--- src/rtl/hybrid_cache_line_ctrl.sv ---
// Hybrid cache line write-port controller: sequences line refills and arbitrates CPU stores.
// Optional feature macro: HYBRID_CACHE_CRITICAL_WORD_FIRST_EN (refill starts at the missed word).
module hybrid_cache_line_ctrl #(
  parameter int unsigned ADDRBITS    = 32,
  parameter int unsigned DATABITS    = 32,
  parameter int unsigned LSBBITS     = 7,
  parameter int unsigned WORDLENBITS = 2,
  parameter int unsigned WORDIDXBITS = LSBBITS - 2
) (
  input  logic                   clk,
  input  logic                   reset,
  input  logic                   fill_req,
  input  logic [ADDRBITS-1:0]    fill_addr,
  output logic                   fill_busy,
  output logic                   fill_done,
  output logic                   mem_rd,
  output logic [ADDRBITS-1:0]    mem_addr,
  input  logic                   mem_valid,
  input  logic [DATABITS-1:0]    mem_data,
  input  logic                   cpu_we,
  input  logic [LSBBITS-1:0]     cpu_addr,
  input  logic [WORDLENBITS-1:0] cpu_wordlen,
  input  logic [DATABITS-1:0]    cpu_wdata,
  output logic                   cpu_stall,
  output logic                   cpu_misalign,
  output logic [LSBBITS-1:0]     line_mem_wraddr,
  output logic                   line_mem_we,
  output logic [DATABITS-1:0]    line_mem_in,
  output logic [WORDLENBITS-1:0] line_mem_in_wordlen
);

  localparam int unsigned BASEBITS = ADDRBITS - LSBBITS;
  localparam logic [WORDIDXBITS-1:0] LAST_BEAT = {WORDIDXBITS{1'b1}};
  localparam logic [WORDLENBITS-1:0] WL_BYTE = WORDLENBITS'(0);
  localparam logic [WORDLENBITS-1:0] WL_HALF = WORDLENBITS'(1);
  localparam logic [WORDLENBITS-1:0] WL_WORD = WORDLENBITS'(2);

  typedef enum logic [1:0] {IDLE, REQ, FILL, DONE} state_t;

  state_t                 state;
  state_t                 state_next;
  logic [BASEBITS-1:0]    line_base;
  logic [WORDIDXBITS-1:0] word_idx;
  logic [WORDIDXBITS-1:0] beat_cnt;
  logic [WORDIDXBITS-1:0] next_idx;
  logic [WORDIDXBITS-1:0] start_idx;
  logic                   store_legal;
  logic                   last_beat;

`ifdef HYBRID_CACHE_CRITICAL_WORD_FIRST_EN
  logic [1:0] unused_byte_lsb;
  assign unused_byte_lsb = fill_addr[1:0];
  assign start_idx       = fill_addr[LSBBITS-1:2];
`else
  logic [LSBBITS-1:0] unused_line_offset;
  assign unused_line_offset = fill_addr[LSBBITS-1:0];
  assign start_idx          = '0;
`endif

  assign next_idx  = word_idx + WORDIDXBITS'(1);
  assign last_beat = (state == FILL) && mem_valid && (beat_cnt == LAST_BEAT);

  // Legal store size/offset pairs; anything else is dropped and flagged
  always_comb begin
    store_legal = 1'b0;
    case (cpu_wordlen)
      WL_BYTE: store_legal = 1'b1;
      WL_HALF: store_legal = ~cpu_addr[0];
      WL_WORD: store_legal = (cpu_addr[1:0] == 2'b00);
      default: store_legal = 1'b0;
    endcase
  end

  always_ff @(posedge clk) begin
    if (reset) state <= IDLE;
    else       state <= state_next;
  end

  always_comb begin
    state_next = state;
    case (state)
      IDLE:    if (fill_req) state_next = REQ;
      REQ:     state_next = FILL;
      FILL:    if (last_beat) state_next = DONE;
      DONE:    state_next = IDLE;
      default: state_next = IDLE;
    endcase
  end

  always_comb begin
    fill_busy = 1'b0;
    fill_done = 1'b0;
    mem_rd    = 1'b0;
    case (state)
      REQ:     fill_busy = 1'b1;
      FILL: begin
        fill_busy = 1'b1;
        mem_rd    = 1'b1;
      end
      DONE:    fill_done = 1'b1;
      default: ;
    endcase
    cpu_stall = (state != IDLE) && cpu_we;
  end

  // Write port: CPU stores in IDLE, refill beats in FILL
  always_ff @(posedge clk) begin
    if (reset) begin
      line_base           <= '0;
      word_idx            <= '0;
      beat_cnt            <= '0;
      mem_addr            <= '0;
      line_mem_we         <= 1'b0;
      line_mem_wraddr     <= '0;
      line_mem_in         <= '0;
      line_mem_in_wordlen <= '0;
      cpu_misalign        <= 1'b0;
    end else begin
      line_mem_we  <= 1'b0;
      cpu_misalign <= 1'b0;
      case (state)
        IDLE: begin
          if (cpu_we) begin
            if (store_legal) begin
              line_mem_we         <= 1'b1;
              line_mem_wraddr     <= cpu_addr;
              line_mem_in         <= cpu_wdata;
              line_mem_in_wordlen <= cpu_wordlen;
            end else begin
              cpu_misalign <= 1'b1;
            end
          end
          if (fill_req) begin
            line_base <= fill_addr[ADDRBITS-1:LSBBITS];
            word_idx  <= start_idx;
          end
        end
        REQ: begin
          beat_cnt <= '0;
          mem_addr <= {line_base, word_idx, 2'b00};
        end
        FILL: begin
          if (mem_valid) begin
            line_mem_we         <= 1'b1;
            line_mem_wraddr     <= {word_idx, 2'b00};
            line_mem_in         <= mem_data;
            line_mem_in_wordlen <= WL_WORD;
            word_idx            <= next_idx;
            beat_cnt            <= beat_cnt + WORDIDXBITS'(1);
            mem_addr            <= {line_base, next_idx, 2'b00};
          end
        end
        default: ;
      endcase
    end
  end

endmodule

--- config.mk ---
export PLATFORM = ihp-sg13g2
export DESIGN_NAME = hybrid_cache_line_ctrl
export DESIGN_NICKNAME = d
export VERILOG_FILES = /design/src/rtl/hybrid_cache_line_ctrl.sv
export SDC_FILE = /design/constraint.sdc
export NUM_CORES = 1
export LEC_CHECK = 0
export BUFFER_PORTS_ARGS = -buffer_cell sg13g2_buf_2
export CORE_AREA = 20 20 202 205
export DETAILED_ROUTE_END_ITERATION = 16
export DIE_AREA = 0 0 222 225
export HOLD_SLACK_MARGIN = 0.05
export PLACE_DENSITY = 0.57
export SLEW_MARGIN = 20
export SYNTH_ARGS = -nofsm -noshare
export SYNTH_HDL_FRONTEND = slang
export SYNTH_SLANG_ARGS = --single-unit
--- constraint.sdc ---
create_clock -name clk -period 1.08 [get_ports clk]
set_input_delay 0.216 -clock clk [delete_from_list [all_inputs] [get_ports clk]]
set_output_delay 0.216 -clock clk [all_outputs]
set_load 0.01 [all_outputs]
==> summary.md, run 1 <==
| Metric | Value |
|---|---|
| Final Hold Violating Endpoints | `0` |
| Number of synthesized register bits | `110` |
| R2R cell count | `7` |
| Cell area after synthesis | `9770 µm²` |
| Die W | `222 µm` |
| Rows | `48` |
| Final WS setup | `-36.9 ps` |
| Fillers | `2,019` |
| Clock Path Buffers | `2` |
| Vias per cell | `5.12` |
| Antenna viol nets, final | `0` |
| Nets | `1,097` |
| WL per Instance | `24.9 µm` |
| Port buffer count | `179` |
| Startpoint types | `flip-flop` |
| Die height | `225 µm` |
| GP Congestion | `0.499` |
| Root Buffer | `buf_8` |
| RSZ-0062 raised after global routing | `yes` |
| TAP cells | `0` |
| Max-fanout violation count | `1` |
| Failing checks | `fanout limit, setup timing` |
| DR WL Metal4 | `238 µm` |
| Placed cell areas | `12,800 µm²` |
| Largest area contributor in the netlist | `dfrbpq_1` |
| Fin crit period | `1120 ps` |
| Most frequent cell after synthesis | `dfrbpq_1` |
| Number of DRC markers in iteration 0 | `204` |
| Initial antenna violation count | `0` |
| GR Overflow Total | `0` |
| Run status | `complete, but fails checks` |
| Leak | `1240 nW` |
| Clock transition at path regs | `30 ps` |
| Vias in the first global route | `5,266` |
| Synth cell count leaders | `dfrbpq_1, nand2_1, a21oi_1` |
| I/O pin total | `189` |
| Initial Util | `0.297` |
| Synth area leaders | `dfrbpq_1, nand2_1, a21oi_1, a221oi_1, o21ai_1` |
| Hold-critical path depth | `3` |
| Avg Cell Area, Syn | `16.5 µm²` |
| Hold WC Path Type | `in2reg` |
| GR Util All Layers | `0.0642` |
| Peak VDD IR | `16.6 mV` |
| Clk sinks | `110` |
| DRT Pass-1 Iters | `4` |
| Area Overhead vs Synth | `50.8%` |
| DP Wirelength | `19,100 µm` |
| Worst Path Max Fanout | `5` |
| Core ar. | `32,900 µm²` |
| TritonCTS clock tree | `built` |
| Fin util | `0.447` |
| Clock Latency Late Sink | `310 ps` |
| PD cells | `728 nW/µm²` |
| Sequential share of the synthesized area | `0.552` |
| Metal3 wire length | `10,600 µm` |
| WL final | `24,500 µm` |
| Max-Cap Viols | `0` |
| Cts bufs inserted | `17` |
| Cell variety after synth | `31` |
| Largest net degree at the start of global routing | `17` |
| DR DRC count | `0` |
| Placed Cells incl. Taps | `930` |
| Setup TNS Final | `-88.8 ps` |
| PnR Total Power | `0.0107 W` |
| Via count | `5,058` |
| Layout Cells excl Fill | `987` |
| Arrival @ worst endpoint | `900 ps` |
| Htree depth | `4` |
| Required @ worst endpoint | `860 ps` |
| Slew @ Worst Pin | `189 ps` |
| Warnings from Yosys | `1` |
| Fmax | `0.895 GHz` |
| Crit path kind | `reg2out` |
| Final Instance Area | `14,700 µm²` |
| WL Metal2 | `13,700 µm` |
| Tcrit/Tclk final | `1.03` |
| Rel. slew slack | `0.925` |
| Diode count | `0` |
| First-pass GRT wire length | `36,200 µm` |
| Fraction of layout cells with a size suffix above 1 | `0.330` |
| Mapped Cells | `593` |
| Full die area | `50,000 µm²` |
| Critical path capture point type | `output pin` |
| Top cell type's share of synthesized area | `0.552` |
| Finish-stage setup viols | `7` |
| Main synth FF type | `dfrbpq_1` |
| Final Max Tran Viols | `0` |
| Worst Clk Skew | `15.4 ps` |
## worst max-delay path, stage by stage, from the launching register on
cell and delay (ps):
dfrbpq_2 210, buf_8 80, nor2_2 100, buf_1 100, nor2b_1 30, buf_2 80
## cells by family (layout without fill, tap and decap cells)
| kind of cell | count (synthesis) | count (layout) | share of synthesized area |
|---|---|---|---|
| DFF | 110 | 110 | 0.552 |
| AOI/OAI and AO/OA | 160 | 160 | 0.172 |
| and+or+nand+nor | 251 | 251 | 0.208 |
| xor gates and xnor gates | 1 | 1 | 0.00149 |
| other | 2 | 112 | 0.00149 |
| muxes | 1 | 1 | 0.00186 |
| buffers and inverters | 68 | 352 | 0.0643 |
## state kept, by name (all words and copies together) (netlist names)
name	flops
cpu_misalign	1
word_idx	5
line_base	25
mem_addr	30
line_mem_we	1
line_mem_in_wordlen	2
line_mem_wraddr	7
line_mem_in	32
state	2
beat_cnt	5
## metrics by stage
| stage | hold slack, ps | setup slack [ps] |
|---|---|---|
| after floorplan | 274 | 1.96 |
| after global placement | 279 | -70.1 |
| after detailed placement | 283 | -91.9 |
| after CTS | 58.1 | -56.0 |
| after global routing | 51.8 | -94.9 |
| final | 85.3 | -36.9 |
## repair_timing
item,CTS,global route
hold endpoints to repair,0,17
setup endpoints to repair,48,97
pin swaps,1,31
setup buffers,14,10
hold buffers,0,17
resized for setup,29,90
gates cloned,0,0
## path summary, 6_finish.rpt
check                           slack [ps]                         to                      start
worst max register to register         -30   beat_cnt[4]$_SDFFE_PP0P_      state[0]$_SDFFE_PP0P_
worst max-delay path                   -40                  cpu_stall      state[1]$_SDFFE_PP0P_
worst min-delay path                    90  line_base[7]$_SDFFE_PP0P_              fill_addr[14]
worst min register to register         290  mem_addr[11]$_SDFFE_PP0P_  mem_addr[11]$_SDFFE_PP0P_
## metal layers
metal,track usage,part of all wire
Metal2,0.159,0.56
Metal3,0.102,0.43
Metal4,0.000609,0.0097
Metal5,0,0.00073
## power breakdown
part | total, W | internal (W) | switching, W
logic | 0.00142 | 0.000753 | 0.000667
registers | 0.00593 | 0.00584 | 0.0000870
clock network | 0.00338 | 0.00222 | 0.00116
total | 0.0107 | 0.00882 | 0.00191
## cells in the final DEF (no fill, tap or decap), drive strengths merged
cell type	n
xor2	1
or2	2
and3	1
nor2	54
inv	9
nand4	3
nand2	108
o21ai	52
nand2b	39
nand3	9
nor3	12
dlygate4sd3	17
mux2	1
nand3b	3
tielo	2
and4	1
and2	16
dfrbpq	110
or4	1
buf	326
a21o	1
a221oi	40
a22oi	2
tiehi	110
nor2b	2
a21oi	65
## layout make-up
type | count | area [µm²] | share of cell area
Clock inverter | 2 | 10.9 | 0.000739
Inverter | 7 | 43.5 | 0.00296
Sequential cell | 110 | 5390 | 0.366
Tie cell | 112 | 813 | 0.0552
Clock buffer | 17 | 749 | 0.0509
Timing Repair Buffer | 326 | 3770 | 0.256
Multi-Input combinational cell | 413 | 3950 | 0.268
Note: power is estimated with default switching activity, not from simulation.
==> inputs of run 2 (changes only) <==
Settings changed: CELL_PAD_IN_SITES_DETAIL_PLACEMENT from default to 0, CELL_PAD_IN_SITES_GLOBAL_PLACEMENT from default to 2, PLACE_DENSITY 0.57 to 0.82.
==> summary.md, run 2 (synthesis results as in run 1) <==
| Metric | Value |
|---|---|
| Cts bufs inserted | `17 (unchanged)` |
| Arrival @ worst endpoint | `910 ps (about the same)` |
| PD cells | `718 nW/µm² (-1.4%)` |
| DR WL Metal4 | `141 µm (-41%)` |
| Root Buffer | `buf_8` |
| Max FFs per register | `32 (unchanged)` |
| Max-Cap Viols | `0 (unchanged)` |
| Area Overhead vs Synth | `54.6%` |
| TAP cells | `0 (unchanged)` |
| Initial Util | `0.297 (unchanged)` |
| Htree depth | `4 (unchanged)` |
| Die W | `222 µm (unchanged)` |
| Commonest cells after routing, fill and taps aside | `buf_2, tiehi, dfrbpq_1, nand2_2, buf_1` |
| Final WS setup | `-46.7 ps (-9.85 ps)` |
| Rel. slew slack | `0.906 (-0.0188)` |
| Layout Cells excl Fill | `974 (-1.3%)` |
| WL per Instance | `25.2 µm (+1.3%)` |
| Via count | `4,945 (-2.2%)` |
| Most common cell after layout, fill and taps aside | `buf_2` |
| DRT Pass-1 Iters | `4 (unchanged)` |
| I/O pin total | `189 (unchanged)` |
| Metal3 wire length | `11,400 µm (+8.2%)` |
| Largest net degree at the start of global routing | `17 (unchanged)` |
| GR Util All Layers | `0.0637 (-0.000465)` |
| Core ar. | `32,900 µm² (unchanged)` |
| Clock transition at path regs | `30 ps (about the same)` |
| Clk sinks | `110 (unchanged)` |
| Peak VDD IR | `9.99 mV (-40%)` |
| Failing checks | `fanout limit, setup timing` |
| GP Congestion | `0.510 (+2.2%)` |
| Clock Latency Late Sink | `300 ps (about the same)` |
| Worst Clk Skew | `8.16 ps (-7.28 ps)` |
| Max-fanout violation count | `1 (unchanged)` |
| RSZ-0062 raised after global routing | `yes` |
| GR Overflow Total | `0 (unchanged)` |
| Largest Register | `line_mem_in` |
| Placed Cells incl. Taps | `935 (+0.54%)` |
| WL final | `24,500 µm (about the same)` |
| First-pass GRT wire length | `36,100 µm (-0.20%)` |
| Die height | `225 µm (unchanged)` |
| PnR Total Power | `0.0108 W (+1.1%)` |
| Tcrit/Tclk final | `1.04 (+0.00912)` |
| Startpoint types | `flip-flop` |
| Vias in the first global route | `5,219 (-0.89%)` |
| Crit path kind | `reg2out` |
| Final Max Tran Viols | `0 (unchanged)` |
| WL Metal2 | `13,000 µm (-5.5%)` |
| Final Hold Violating Endpoints | `0 (unchanged)` |
| Fillers | `2,027 (+0.40%)` |
| Finish-stage setup viols | `11 (+4)` |
| Fin crit period | `1130 ps (+9.85 ps)` |
| Antenna viol nets, final | `0 (unchanged)` |
| TritonCTS clock tree | `built` |
| Hold WS | `88.2 ps (+2.91 ps)` |
| Initial antenna violation count | `0 (unchanged)` |
| Diode count | `0 (unchanged)` |
| Hold WC Path Type | `in2reg` |
| Slew @ Worst Pin | `236 ps (+47.1 ps)` |
| DP Wirelength | `19,500 µm (+1.7%)` |
| Full die area | `50,000 µm² (unchanged)` |
| Critical path capture point type | `output pin` |
| Fmax | `0.888 GHz (-0.87%)` |
| Worst Path Max Fanout | `5 (unchanged)` |
| Rows | `48 (unchanged)` |
| Vias per cell | `5.08 (-0.93%)` |
| Fraction of layout cells with a size suffix above 1 | `0.393 (+0.0629)` |
| DR DRC count | `0 (unchanged)` |
| Leak | `1210 nW (-1.8%)` |
| Run status | `complete, but fails checks` |
| Regs by FF count | `line_mem_in: 32 flops, mem_addr: 30 flops, line_base: 25 flops` |
| Required @ worst endpoint | `860 ps (about the same)` |
| Clock Path Buffers | `2 (unchanged)` |
| Nets | `1,084 (-1.2%)` |
| Number of DRC markers in iteration 0 | `226 (+11%)` |
| Port buffer count | `179 (unchanged)` |
==> run 2: cell types whose count changed in the layout (fill, tap and decap cells not counted), sizes merged <==
cell         delta
buf             +3
dlygate4sd3    -16
==> run 2: metrics by stage <==
stage	setup TNS [ps]	cell area, µm²	util	setup slack (ps)
finish	-95.1	15100	0.459	-46.7
detailed placement	-3030	12900	0.391	-91.9
global placement	-2390	12900	0.391	-77.8
global route	-5110	15100	0.459	-117
CTS	-487	13900	0.421	-60.8
floorplan	0	10600	-	1.96
==> run 2: power by group <==
part	total [W]	internal (W)	switching [W]
clock network	0.00338	0.00222	0.00116
logic	0.00154	0.000836	0.000703
registers	0.00592	0.00584	0.0000862
==> run 2: worst paths after layout <==
| path | endpoint | depth (start not counted) | slack, ps | start |
|---|---|---|---|---|
| hold reg to reg | mem_addr[25]$_SDFFE_PP0P_ | 2 | 290 | line_base[18]$_SDFFE_PP0P_ |
| hold / removal | line_base[18]$_SDFFE_PP0P_ | 3 | 90 | fill_addr[25] |
| setup reg to reg | mem_addr[19]$_SDFFE_PP0P_ | 9 | -20 | state[1]$_SDFFE_PP0P_ |
| setup / recovery | fill_busy | 5 | -50 | state[1]$_SDFFE_PP0P_ |
==> run 2: cell type report <==
type,instances,area (µm²),share of cell area
tie,112,813,0.0538
clock buffer,17,749,0.0496
clock inverter,2,10.9,0.000721
sequential,110,5390,0.357
multi-input combinational,413,4190,0.277
inverter,7,43.5,0.00288
timing repair buffer,313,3910,0.259
==> run 2: worst max-delay path, cell delays in order, from the launching register on <==
cell	delay, ps
dfrbpq_2	220
buf_8	90
nand2b_1	80
buf_2	90
nand2_2	60
buf_8	80
==> run 2: layer usage <==
metal	up-vias	GRT usage	share of wire
Metal2	2143	0.151	0.53
Metal3	36	0.108	0.47
Metal1	2766	-	-
Metal4	0	0	0.0057
Metal5	-	0	0
==> run 2: what timing repair did <==
item | CTS | global route
hold buffers | 0 | 1
endpoints found under the setup margin | 53 | 96
setup buffers | 9 | 10
hold endpoints to repair | 0 | 1
pin swaps | 1 | 89
gates resized for setup | 24 | 165
==> inputs of run 3 (changes only) <==
==> constraint.sdc (replaced) <==
create_clock -name clk -period 1.08 [get_ports clk]
set_input_delay 0.054 -clock clk [delete_from_list [all_inputs] [get_ports clk]]
set_output_delay 0.054 -clock clk [all_outputs]
set_load 0.01 [all_outputs]
==> summary.md, run 3 (synthesis results as in run 1) <==
| Metric | Value |
|---|---|
| Run status | `complete, but fails checks` |
| Failing checks | `fanout limit` |
| Tcrit/Tclk final | `0.964 (-0.0797)` |
| WL per Instance | `24.7 µm (-2.0%)` |
| Peak VDD IR | `13.7 mV (+37%)` |
| WL Metal2 | `14,000 µm (+8.0%)` |
| Crit path buffers/inverters | `3 (unchanged)` |
| GR Overflow Total | `0 (unchanged)` |
| Full die area | `50,000 µm² (unchanged)` |
| I/O pin total | `189 (unchanged)` |
| Vias in the first global route | `5,570 (+6.7%)` |
| Crit-path leading delay family | `buffers and inverters` |
| Clock Latency Late Sink | `300 ps (about the same)` |
| Rows | `48 (unchanged)` |
| Core ar. | `32,900 µm² (unchanged)` |
| DR DRC count | `0 (unchanged)` |
| Most common cell after layout, fill and taps aside | `buf_2` |
| Setup TNS Final | `0 ps (+95.1 ps)` |
| Rel. slew slack | `0.925 (+0.0194)` |
| Worst Clk Skew | `3.95 ps (-4.21 ps)` |
| Initial Util | `0.297 (unchanged)` |
| GP Congestion | `0.511 (+0.12%)` |
| Regs by FF count | `line_mem_in: 32 flops, mem_addr: 30 flops, line_base: 25 flops` |
| Max-fanout violation count | `1 (unchanged)` |
| Root Buffer | `buf_8` |
| TritonCTS clock tree | `built` |
| DRT Pass-1 Iters | `4 (unchanged)` |
| DP Wirelength | `19,500 µm (+0.33%)` |
| Max FFs per register | `32 (unchanged)` |
| Final Hold Violating Endpoints | `0 (unchanged)` |
| GR Util All Layers | `0.0680 (+0.00423)` |
| Arrival @ worst endpoint | `1200 ps (+290 ps)` |
| Largest net degree at the start of global routing | `17 (unchanged)` |
| Max incr delay on CP | `200 ps (-20 ps)` |
| Die height | `225 µm (unchanged)` |
| Via count | `5,328 (+7.7%)` |
| Critical path capture point type | `flip-flop` |
| Fmax | `0.961 GHz (+8.3%)` |
| Cts bufs inserted | `17 (unchanged)` |
| Worst Path Max Fanout | `7 (+2)` |
| Commonest cells after routing, fill and taps aside | `buf_2, tiehi, dfrbpq_1, nand2_1, dlygate4sd3_1` |
| CP max stage cell | `dfrbpq_2` |
| Die W | `222 µm (unchanged)` |
| TAP cells | `0 (unchanged)` |
| Clk sinks | `110 (unchanged)` |
| Fin crit period | `1040 ps (-86.1 ps)` |
| Startpoint types | `flip-flop` |
| Htree depth | `4 (unchanged)` |
| Vias per cell | `5.05 (-0.62%)` |
| WL final | `26,000 µm (+6.2%)` |
| DR WL Metal4 | `150 µm (+6.4%)` |
| Initial antenna violation count | `0 (unchanged)` |
| Hold WS | `58.5 ps (-29.7 ps)` |
| Fraction of layout cells with a size suffix above 1 | `0.262 (-0.131)` |
| Clock Path Buffers | `2 (unchanged)` |
| Slew @ Worst Pin | `187 ps (-48.6 ps)` |
| Metal3 wire length | `11,900 µm (+4.1%)` |
| Leak | `1210 nW (-0.45%)` |
| Antenna viol nets, final | `0 (unchanged)` |
| Area Overhead vs Synth | `58.7%` |
| Final Max Tran Viols | `0 (unchanged)` |
| Port buffer count | `179 (unchanged)` |
| PnR Total Power | `0.0108 W (-0.65%)` |
| CP cell instances | `nand2b_2, inv_4, buf_8, buf_2, o21ai_1, a221oi_1` |
| RSZ-0062 raised after global routing | `yes` |
| Diode count | `0 (unchanged)` |
| First-pass GRT wire length | `38,500 µm (+6.8%)` |
| Clock transition at path regs | `30 ps (about the same)` |
| Max-Cap Viols | `0 (unchanged)` |
| Crit path kind | `reg2reg` |
| PD cells | `695 nW/µm² (-3.2%)` |
| Hold WC Path Type | `in2reg` |
| Finish-stage setup viols | `0 (-11)` |
| Number of DRC markers in iteration 0 | `211 (-6.6%)` |
| Required @ worst endpoint | `1240 ps (+380 ps)` |
| Nets | `1,166 (+7.6%)` |
| Largest Register | `line_mem_in` |
run 3: cell types whose count changed in the layout (fill, tap and decap cells not counted), sizes merged:
cell         delta
buf            -15
dlygate4sd3    +97
run 3: final cells by class:
cell class                 count  area, µm²
fill                        1954      17400
sequential                   110       5390
timing repair buffer         395       4690
multi-input combinational    413       3810
tie                          112        813
clock buffer                  17        749
inverter                       7       43.5
clock inverter                 2       10.9
run 3: repair_timing:
| item | 4_1_cts | 5_1_grt |
|---|---|---|
| hold endpoints to repair | 67 | 0 |
| pin swaps | 2 | 18 |
| hold buffers | 98 | 0 |
| setup buffers | 6 | 8 |
| endpoints found under the setup margin | 78 | 73 |
| gates resized for setup | 13 | 38 |
run 3: worst paths after layout:
kind	start	endpoint	slack, ps	cells after the start
worst max-delay path	state[0]$_SDFFE_PP0P_	line_mem_in[17]$_SDFFE_PP0P_	40	6
worst min-delay path	mem_data[3]	line_mem_in[3]$_SDFFE_PP0P_	60	4
worst max register to register	state[0]$_SDFFE_PP0P_	line_mem_in[17]$_SDFFE_PP0P_	40	6
worst min register to register	mem_addr[30]$_SDFFE_PP0P_	mem_addr[30]$_SDFFE_PP0P_	290	2
run 3: layer usage:
layer   GRT usage  vias up  part of all wire
Metal1          -     2925                 -
Metal5          0        -                 0
Metal3      0.111       42              0.46
Metal2      0.165     2361              0.54
Metal4          0        0            0.0058
run 3: stage by stage:
step	cell area (µm²)	util	setup WS, ps	std cells
finish	15500	0.471	39.4	1056
global route	15500	0.471	-26.4	1056
CTS	15200	0.462	-37.6	1050
detailed placement	12700	0.387	-85.8	927
global placement	12700	0.387	-28.5	927
floorplan	10600	-	34.5	703
run 3: worst min-delay path: cells and delay by family:
family / cells / cell delay, ps
compound gates: 2 / 130
buf+inv: 1 / 60
simple gates: 1 / 80
run 3: where the power goes:
group	total (W)	internal [W]	switching, W
combinational	0.00146	0.000797	0.000664
sequential	0.00592	0.00584	0.0000842
clock	0.00339	0.00222	0.00117
